**config.mk**
```make
export PLATFORM = asap7
export DESIGN_NAME = ps2_frame_tx
export DESIGN_NICKNAME = d
export VERILOG_FILES = /design/src/rtl/ps2_frame_tx.sv
export SDC_FILE = /design/constraint.sdc
export NUM_CORES = 1
export LEC_CHECK = 0
export ABC_AREA = 1
export BUFFER_PORTS_ARGS = -buffer_cell BUFx2_ASAP7_75t_R
export CAP_MARGIN = 40
export CORE_AREA = 0.8 0.8 7 7.2
export CORNER = BC
export CTS_CLUSTER_DIAMETER = 20
export DETAILED_ROUTE_END_ITERATION = 8
export DIE_AREA = 0 0 7.8 8
export GPL_ROUTABILITY_DRIVEN = 1
export PLACE_DENSITY = 0.82
export SYNTH_ARGS = -nofsm -noshare
export SYNTH_HDL_FRONTEND = slang
export SYNTH_SLANG_ARGS = --single-unit
```
**constraint.sdc**
```tcl
# times in ps, capacitances in fF
create_clock -name clk -period 245 [get_ports clk]
set_input_delay 36.75 -clock clk [delete_from_list [all_inputs] [get_ports clk]]
set_output_delay 36.75 -clock clk [all_outputs]
set_load 3 [all_outputs]
```
**src/rtl/ps2_frame_tx.sv**
```systemverilog
// ps2_frame_tx -- device-side PS/2-style serial frame transmitter.
//
// Accepts a word on a valid/ready handshake. It then sends the word on an
// open-collector-style clock/data pair. The frame is sent LSB-first as:
//   start(0), DATA_BITS data bits, optional odd parity, STOP_BITS stop(1).
// Each bit takes one slot of 4*QUARTER system clocks. Within a slot:
//   - ps2_dat changes a quarter period in, while ps2_clk is high.
//   - ps2_clk is low for the second half, so the host samples on the fall.
// After each frame or abort, IDLE_BITS idle bit periods are enforced.
//
// Optional feature macro: PS2_TX_PARITY_EN.
//   Defined: an odd-parity bit (XNOR-reduce of the data) follows the data.
//   Undefined: the frame has no parity slot.
//
// Parameters:
//   DATA_BITS  data bits per frame (1..16)
//   QUARTER    system clocks per quarter bit period (>=1)
//   STOP_BITS  stop bits per frame (1..2)
//   IDLE_BITS  idle bit periods after each frame or abort (>=0)
//
// Ports:
//   clk       system clock, rising edge
//   rst_n     asynchronous active-low reset
//   in_data   word to send, captured on accept
//   in_valid  word available
//   in_ready  block can accept (IDLE and not inhibited), combinational
//   inhibit   host inhibit, already synchronised to clk
//   ps2_clk   serial clock, registered, idle high
//   ps2_dat   serial data, registered, idle high
//   busy      registered, high while sending or in the idle gap
//   done      registered, one-cycle pulse on normal frame completion
//   aborted   registered, one-cycle pulse when inhibit kills a frame

module ps2_frame_tx #(
  parameter int DATA_BITS = 8,
  parameter int QUARTER   = 2,
  parameter int STOP_BITS = 1,
  parameter int IDLE_BITS = 1
) (
  input  logic                 clk,
  input  logic                 rst_n,
  input  logic [DATA_BITS-1:0] in_data,
  input  logic                 in_valid,
  output logic                 in_ready,
  input  logic                 inhibit,
  output logic                 ps2_clk,
  output logic                 ps2_dat,
  output logic                 busy,
  output logic                 done,
  output logic                 aborted
);

`ifdef PS2_TX_PARITY_EN
  localparam int PAR_BITS = 1;
`else
  localparam int PAR_BITS = 0;
`endif

  localparam int NSLOT  = DATA_BITS + 1 + STOP_BITS + PAR_BITS;
  localparam int BITCYC = 4 * QUARTER;
  localparam int KW     = $clog2(BITCYC);
  localparam int SW     = $clog2(NSLOT);
  localparam int GAPCYC = IDLE_BITS * BITCYC;
  localparam int GW     = (GAPCYC > 1) ? $clog2(GAPCYC) : 1;

  localparam logic [KW-1:0] K_DAT  = KW'(QUARTER);
  localparam logic [KW-1:0] K_FALL = KW'(2 * QUARTER);
  localparam logic [KW-1:0] K_LAST = KW'(BITCYC - 1);
  localparam logic [SW-1:0] S_LAST = SW'(NSLOT - 1);
  localparam logic [GW-1:0] G_LAST = GW'((GAPCYC > 0) ? GAPCYC - 1 : 0);

  typedef enum logic [1:0] {
    IDLE = 2'd0,
    SEND = 2'd1,
    GAP  = 2'd2
  } state_t;

  state_t          state, state_n;
  logic [KW-1:0]   k, k_n;
  logic [SW-1:0]   slot, slot_n;
  logic [GW-1:0]   gcnt, gcnt_n;
  logic            clk_n, dat_n, busy_n, done_n, abort_n;
  logic            load;
  logic [NSLOT-1:0] frame_d, frame;

  // The whole frame is assembled at accept time. slot i then simply sends
  // frame[i], and in_data is free to change during the frame.
`ifdef PS2_TX_PARITY_EN
  assign frame_d = {{STOP_BITS{1'b1}}, ~^in_data, in_data, 1'b0};
`else
  assign frame_d = {{STOP_BITS{1'b1}}, in_data, 1'b0};
`endif

  assign in_ready = (state == IDLE) && !inhibit;

  always_comb begin
    state_n = state;
    k_n     = k;
    slot_n  = slot;
    gcnt_n  = gcnt;
    clk_n   = 1'b1;
    dat_n   = ps2_dat;
    done_n  = 1'b0;
    abort_n = 1'b0;
    load    = 1'b0;

    case (state)
      IDLE: begin
        dat_n = 1'b1;
        if (in_valid && in_ready) begin
          load    = 1'b1;
          state_n = SEND;
          k_n     = '0;
          slot_n  = '0;
        end
      end

      SEND: begin
        // The final falling edge is issued at slot N-1, k=2Q. From that
        // point the host has the whole frame, so inhibit no longer aborts.
        if (inhibit && !((slot == S_LAST) && (k >= K_FALL))) begin
          abort_n = 1'b1;
          dat_n   = 1'b1;
          gcnt_n  = '0;
          if (GAPCYC > 0) state_n = GAP;
          else            state_n = IDLE;
        end else if ((slot == S_LAST) && (k == K_LAST)) begin
          done_n = 1'b1;
          dat_n  = 1'b1;
          gcnt_n = '0;
          if (GAPCYC > 0) state_n = GAP;
          else            state_n = IDLE;
        end else begin
          if (k == K_LAST) begin
            k_n    = '0;
            slot_n = slot + 1'b1;
          end else begin
            k_n = k + 1'b1;
          end
          clk_n = !(k_n >= K_FALL);
          // Data moves only a quarter period into the slot, while the clock
          // is high. Before that it keeps the previous bit.
          if (k_n == K_DAT) dat_n = frame[slot_n];
        end
      end

      GAP: begin
        dat_n = 1'b1;
        if (gcnt == G_LAST) state_n = IDLE;
        else                gcnt_n  = gcnt + 1'b1;
      end

      default: begin
        state_n = IDLE;
        dat_n   = 1'b1;
      end
    endcase

    busy_n = (state_n != IDLE);
  end

  always_ff @(posedge clk or negedge rst_n) begin
    if (!rst_n) begin
      state   <= IDLE;
      k       <= '0;
      slot    <= '0;
      gcnt    <= '0;
      ps2_clk <= 1'b1;
      ps2_dat <= 1'b1;
      busy    <= 1'b0;
      done    <= 1'b0;
      aborted <= 1'b0;
    end else begin
      state   <= state_n;
      k       <= k_n;
      slot    <= slot_n;
      gcnt    <= gcnt_n;
      ps2_clk <= clk_n;
      ps2_dat <= dat_n;
      busy    <= busy_n;
      done    <= done_n;
      aborted <= abort_n;
    end
  end

  // Frame contents are datapath only. They are meaningful only after load,
  // so they carry no reset.
  always_ff @(posedge clk) begin
    if (load) frame <= frame_d;
  end

endmodule

```
==> qor.yml, run 1 <==
place:
  dpl.hpwl_um: 264.7
  port-buffer-count: 17
  gp_congestion: 0.5136
  post-place-ws_ps: 36.29
  place_inst: 227
synthesis:
  synth_common_cells: "22 x NOR2x1, 20 x INVx1, 17 x DFFASRHQNx1"
  synth.distinct_cells: 30
  synthArstFlopShare_pct: 68.00
  yosysTopAreaCell: "DFFASRHQNx1"
  synth_most_common_cell: "NOR2x1"
  syn_area_per_cell_sq_um: 0.1382
  yosys_warnings: 1
  synth_comb_area_leader: "simple AND/OR/NAND/NOR gates"
  synth_ff_type: "DFFASRHQNx1"
  synthTopCellsByArea: "DFFASRHQNx1 31%, DFFHQNx1 11%, NOR2x1 9.2%"
  ys_ff_latch: 25
  synth_seq_area_share_pct: 41.78
  synth_xor_area_share_pct: 3.123
  synthesis.instances: 152
  synth_compound_area_share_pct: 18.60
  yosys.area.top_type_share_pct: 30.67
  syn_area_sq_um: 21.01
  synth-simple-area-share_pct: 28.11
  synthAdderAreaFrac_pct: 0
timing:
  setup_viol: 0
  fin_setup_tns_ps: 0
  fin_ws_ps: 30.66
  hold_viol: 0
  period_share_pct: 87.49
  tightest_slew_ps: 71.28
  period_needed_ps: 214.3
  slew_headroom_pct: 77.73
  skew_ps: 3.272
  fmax_mhz: 4666
  slew_violations: 0
  rsz0062_at_grt: "no"
drt:
  wire_per_inst_um: 1.381
  wirelength_um: 319
  drcViolationCount: 0
  drt_first_pass_iters: 2
  antenna_left: 0
  wl_m2_um: 118
  vias: 1313
  drt_iter0_drc: 20
  wl_m3_um: 162
  routed_via_density: 5.684
  wl_m4_um: 26
layout:
  seq_area_sq_um: 8.777
  multi_input_area_sq_um: 10.47
  drive_gt1_share_pct: 24.32
  diodes: 0
  fill_cells: 211
  area_growth_pct: 14.92
  finalNonFillerCells: 231
  nNetsFinal: 198
  final_util_pct: 63.16
job:
  drv_cap: 0
clock_tree:
  holdBufCountCts: 0
  numCtsBuffers: 3
  postCtsSetupRepairBufs: 0
  h-tree-depth: 1
  clockBufferDepth: 2
  cts.sinks: 25
  post_cts_resized: 0
  cts_root_buffer: "BUFx2"
  cts_tree: "done"
  clk_latency_ps: 37
  clk_pin_slew_ps: 30
setup_path:
  cp_data_arrival_time_ps: 238
  end_kind: "flop"
  path_class: "flop to flop"
  critPathRequiredTime_ps: 269
  crit_fanout: 8
  setup.worst_path.start_class: "flop"
floorplan:
  die-area_sq_um: 62.40
  fp.dieH_um: 8
  coreArea_sq_um: 38.23
  io_pins: 18
  initial_core_util_pct: 54.96
  die_w_um: 7.800
  row_count: 23
grt:
  globalRouteOverflowTotal: 0
  grt-busiest-layer: "M2"
  grt_use_m2_pct: 15.83
  grt_usage_pct: 6.829
  grt_pass1_wl_um: 544
  grt_max_degree: 18
  grt_use_m3_pct: 13.87
  use_m4_pct: 1.640
  grt_pass1_vias: 1270
pwr:
  ir_drop_mv: 5.796
  leakage_nw: 11.96
  p_per_area_nw_per_um2: 23180
  p_total_mw: 0.5596
worst_hold_path:
  holdCritPathClass: "input pin to async pin"
outcome:
  outcome: "completed"
==> per-layer routing <==
| layer | share of wire [%] | up-vias |
|---|---|---|
| M1 | - | 528 |
| M7 | 0 | - |
| M3 | 51 | 65 |
| M6 | 0 | 0 |
| M2 | 37 | 705 |
| M4 | 8.2 | 15 |
| M5 | 3.1 | 0 |
==> cell usage in the layout, fill, tap and decap left out <==
| cell | n |
|---|---|
| BUFx2 | 21 |
| OA21x2 | 2 |
| AOI21x1 | 7 |
| NAND2x2 | 2 |
| AND2x4 | 2 |
| INVx3 | 2 |
| XOR2x2 | 2 |
| NAND3x2 | 1 |
| AO21x2 | 2 |
| DFFHQNx1 | 8 |
| NOR2x2 | 3 |
| OR4x1 | 1 |
| AND3x1 | 8 |
| NAND3x1 | 3 |
| AND4x1 | 1 |
| XNOR2x2 | 1 |
| AO21x1 | 12 |
| AND2x2 | 3 |
| OAI22x1 | 4 |
| NAND2x1 | 8 |
| TIEHIx1 | 17 |
| INVx4 | 1 |
| NOR3x1 | 2 |
| NOR2x1 | 22 |
| DFFASRHQNx1 | 17 |
| INVx2 | 3 |
| INVx1 | 20 |
| XOR2x1 | 1 |
| OAI21x1 | 9 |
==> kinds of logic after synthesis <==
logic type / Yosys count
xor+xnor: 4
other cells: 1
simple gates: 56
buf+inv: 30
flops: 25
compound gates: 36
==> area by class of cell <==
class / instances / share of cell area [%]
clock buffer: 4 / 1.208
inverter: 26 / 5.314
sequential: 25 / 36.35
tie: 17 / 3.080
tap: 46 / 5.556
timing repair buffer: 17 / 5.133
multi-input combinational: 96 / 43.36
==> critical path, stage by stage, from the launching register on <==
cell and delay [ps]:
DFFASRHQNx1 64, INVx3 13, OR4x1 28, NOR2x1 9
NOR2x1 10, AO21x1 42, INVx4 13, OAI21x1 11
NAND2x2 9
==> sequential cells by signal (all words and copies together), names as in the netlist <==
| register | flops |
|---|---|
| state | 2 |
| gcnt | 3 |
| done | 1 |
| busy | 1 |
| k | 3 |
| frame | 8 |
| ps2_dat | 1 |
| aborted | 1 |
| ps2_clk | 1 |
| slot | 4 |
==> worst paths after layout <==
check | from | to | slack [ps] | depth (start not counted)
setup reg to reg | slot[2] | k[1] | 31 | 8
setup / recovery | slot[2] | k[1] | 31 | 8
min in group clk | in_data[4] | frame[5] | 10 | 2
hold / removal | rst_n | slot[0] | 2 | 1
hold reg to reg | gcnt[1] | gcnt[1] | 42 | 1
max in group asynchronous | rst_n | ps2_clk | 210 | 1
==> metrics by stage <==
stage / cell area [sq um] / hold WS, ps
6_report: 24.14 / 2.168
5_1_grt: 24.14 / 1.200
4_1_cts: 24.14 / 2.227
3_5_place_dp: 23.85 / 41.93
3_3_place_gp: 23.85 / 41.20
2_1_floorplan: 21.71 / 10.96
==> report_power, final <==
part	switching, mW	internal (mW)	leakage (nW)
registers	0.0499	0.206	3.09
logic	0.132	0.105	8.70
clock network	0.0452	0.0220	0.174
total	0.227	0.333	12.0
No activity file was read; power rests on OpenSTA's default activity.
==> run 2: changes to the inputs <==
--- a/config.mk
+++ b/config.mk
@@ -8,13 +8,15 @@
 export ABC_AREA = 1
 export BUFFER_PORTS_ARGS = -buffer_cell BUFx2_ASAP7_75t_R
 export CAP_MARGIN = 40
-export CORE_AREA = 0.8 0.8 7 7.2
+export CELL_PAD_IN_SITES_DETAIL_PLACEMENT = 0
+export CELL_PAD_IN_SITES_GLOBAL_PLACEMENT = 2
+export CORE_AREA = 0.8 0.8 8.3 8.5
 export CORNER = BC
 export CTS_CLUSTER_DIAMETER = 20
 export DETAILED_ROUTE_END_ITERATION = 8
-export DIE_AREA = 0 0 7.8 8
+export DIE_AREA = 0 0 9.1 9.3
 export GPL_ROUTABILITY_DRIVEN = 1
-export PLACE_DENSITY = 0.82
+export PLACE_DENSITY = 0.83
 export SYNTH_ARGS = -nofsm -noshare
 export SYNTH_HDL_FRONTEND = slang
 export SYNTH_SLANG_ARGS = --single-unit
==> run 2 against run 1 <==
  * Total power decreased by 0.22%
  * Clock skew decreased by 0.39 ps
  * Setup slack got worse by 3.8 ps
  * Non-clock buffer count unchanged
  * Largest cell class unchanged
==> qor.yml, run 2 (synthesis gave the netlist of run 1 again) <==
outcome:
  outcome: "completed"
setup_path:
  cp.buffers_inverters: 2
  end_kind: "flop"
  worst_path_most_repeated_cell: "NOR2x1"
  reg2reg_slack_ps: 27
  path_class: "flop to flop"
  crit_fanout: 8
  crit_path_top_delay_cell: "DFFASRHQNx1"
  setup.worst_path.start_class: "flop"
  max_stage_delay_ps: 64
  crit_chain: "INVx2 -> OR4x1 -> NOR2x1 -> NOR2x1 -> AO21x1 -> INVx4 -> OAI21x1 -> NAND2x2"
  cp_data_arrival_time_ps: 242
  critPathRequiredTime_ps: 269
  critPathTopFamily: "flip-flops"
drt:
  wl_m3_um: 165
  antenna_left: 0
  wl_m2_um: 133
  vias: 1293
  wirelength_um: 326
  drcViolationCount: 0
  routed_via_density: 5.365
  drt_first_pass_iters: 2
  drt_iter0_drc: 22
  wl_m4_um: 19
  wire_per_inst_um: 1.353
worst_hold_path:
  holdCritPathClass: "input pin to async pin"
clock_tree:
  clockBufferDepth: 2
  numCtsBuffers: 3
  cts_tree: "done"
  post_cts_resized: 0
  clk_latency_ps: 36
  cts.sinks: 25
  clk_pin_slew_ps: 30
  postCtsSetupRepairBufs: 0
  cts_root_buffer: "BUFx2"
  h-tree-depth: 1
  holdBufCountCts: 0
pwr:
  p_sw_mw: 0.2256
  ir_drop_mv: 3.124
  p_total_mw: 0.5584
  leakage_nw: 11.96
  p_clk_share_pct: 12.0
  p_per_area_nw_per_um2: 22850
  pwr-share-comb_pct: 42.3
  internal_power_mw: 0.3327
  sw_frac_of_total_pct: 40.41
  p_seq_share_pct: 45.7
timing:
  rsz0062_at_grt: "no"
  tightest_slew_ps: 71.76
  fin_setup_tns_ps: 0
  fmax_mhz: 4584
  skew_ps: 2.879
  fin_ws_ps: 26.84
  setup_viol: 0
  hold_viol: 0
  period_needed_ps: 218.2
  slew_headroom_pct: 77.57
  period_share_pct: 89.05
  slew_violations: 0
layout:
  reg_top3: "frame x8, slot x4"
  largest_register_ffs: 8
  drive_gt1_share_pct: 24.32
  mostFrequentLayoutCells: "22 x NOR2x1, 21 x BUFx2, 20 x INVx1"
  diodes: 0
  final_util_pct: 43.37
  seq_area_sq_um: 8.777
  largest_register: "frame"
  nNetsFinal: 198
  multi_input_area_sq_um: 10.47
  finish.instance_area_sq_um: 24.44
  area_growth_pct: 16.31
  fill_cells: 289
  final_common_cell: "NOR2x1"
grt:
  grt_pass1_vias: 1242
  grt_pass1_wl_um: 561
  grt_usage_pct: 5.284
  grt_max_degree: 18
  globalRouteOverflowTotal: 0
floorplan:
  coreArea_sq_um: 56.34
  io_pins: 18
  fp.dieH_um: 9.300
  row_count: 28
  die_w_um: 9.100
  initial_core_util_pct: 37.29
  die-area_sq_um: 84.63
place:
  dpl.hpwl_um: 270.3
  post-place-ws_ps: 33.58
  gp_congestion: 0.4914
  port-buffer-count: 17
  dpl-instance-area_sq_um: 24.14
job:
  drv_cap: 0
run 2: cell counts in the layout (fill, tap and decap cells not counted):
No cell type changed its count.
run 2: cell type report:
class | instances | share of cell area (%)
Sequential cell | 25 | 35.92
Inverter | 26 | 5.251
Tap cell | 56 | 6.683
Timing Repair Buffer | 17 | 5.072
Tie cell | 17 | 3.043
Clock buffer | 4 | 1.193
Multi-Input combinational cell | 96 | 42.84
run 2: worst reg2reg max path, stage delays in order, from the launching register on:
cell	delay [ps]
DFFASRHQNx1	64
INVx2	15
OR4x1	28
NOR2x1	10
NOR2x1	11
AO21x1	43
INVx4	15
OAI21x1	12
NAND2x2	9
run 2: final timing paths:
| check | start | end | cells after the start |
|---|---|---|---|
| max | slot[1] | k[1] | 8 |
| min | rst_n | gcnt[1] | 1 |
| max reg2reg | slot[1] | k[1] | 8 |
| min reg2reg | gcnt[1] | gcnt[1] | 1 |
| max in group asynchronous | rst_n | ps2_clk | 1 |
| min in group clk | in_data[4] | frame[5] | 2 |
run 2: power by group through the flow:
stage               Sequential [mW]  Combinational (mW)  Clock, mW
global placement              0.260               0.235          0
floorplan                     0.250               0.231          0
global route                  0.259               0.249     0.0735
finish                        0.255               0.236     0.0673
detailed placement            0.260               0.237          0
CTS                           0.255               0.238     0.0701
run 2: layer usage:
metal	vias up	track usage, %	part of all wire [%]
M4	9	1.460	5.8
M1	528	-	-
M6	0	0	0
M7	-	0	0
M2	702	11.58	41
M5	0	1.846	2.1
M3	54	10.80	51
run 2: metrics by stage:
stage | hold WS [ps] | cells
final | 2.078 | 241
after global routing | 0.8582 | 241
after CTS | 2.289 | 241
after detailed placement | 42.14 | 237
after global placement | 41.40 | 237
after floorplan | 10.96 | 168
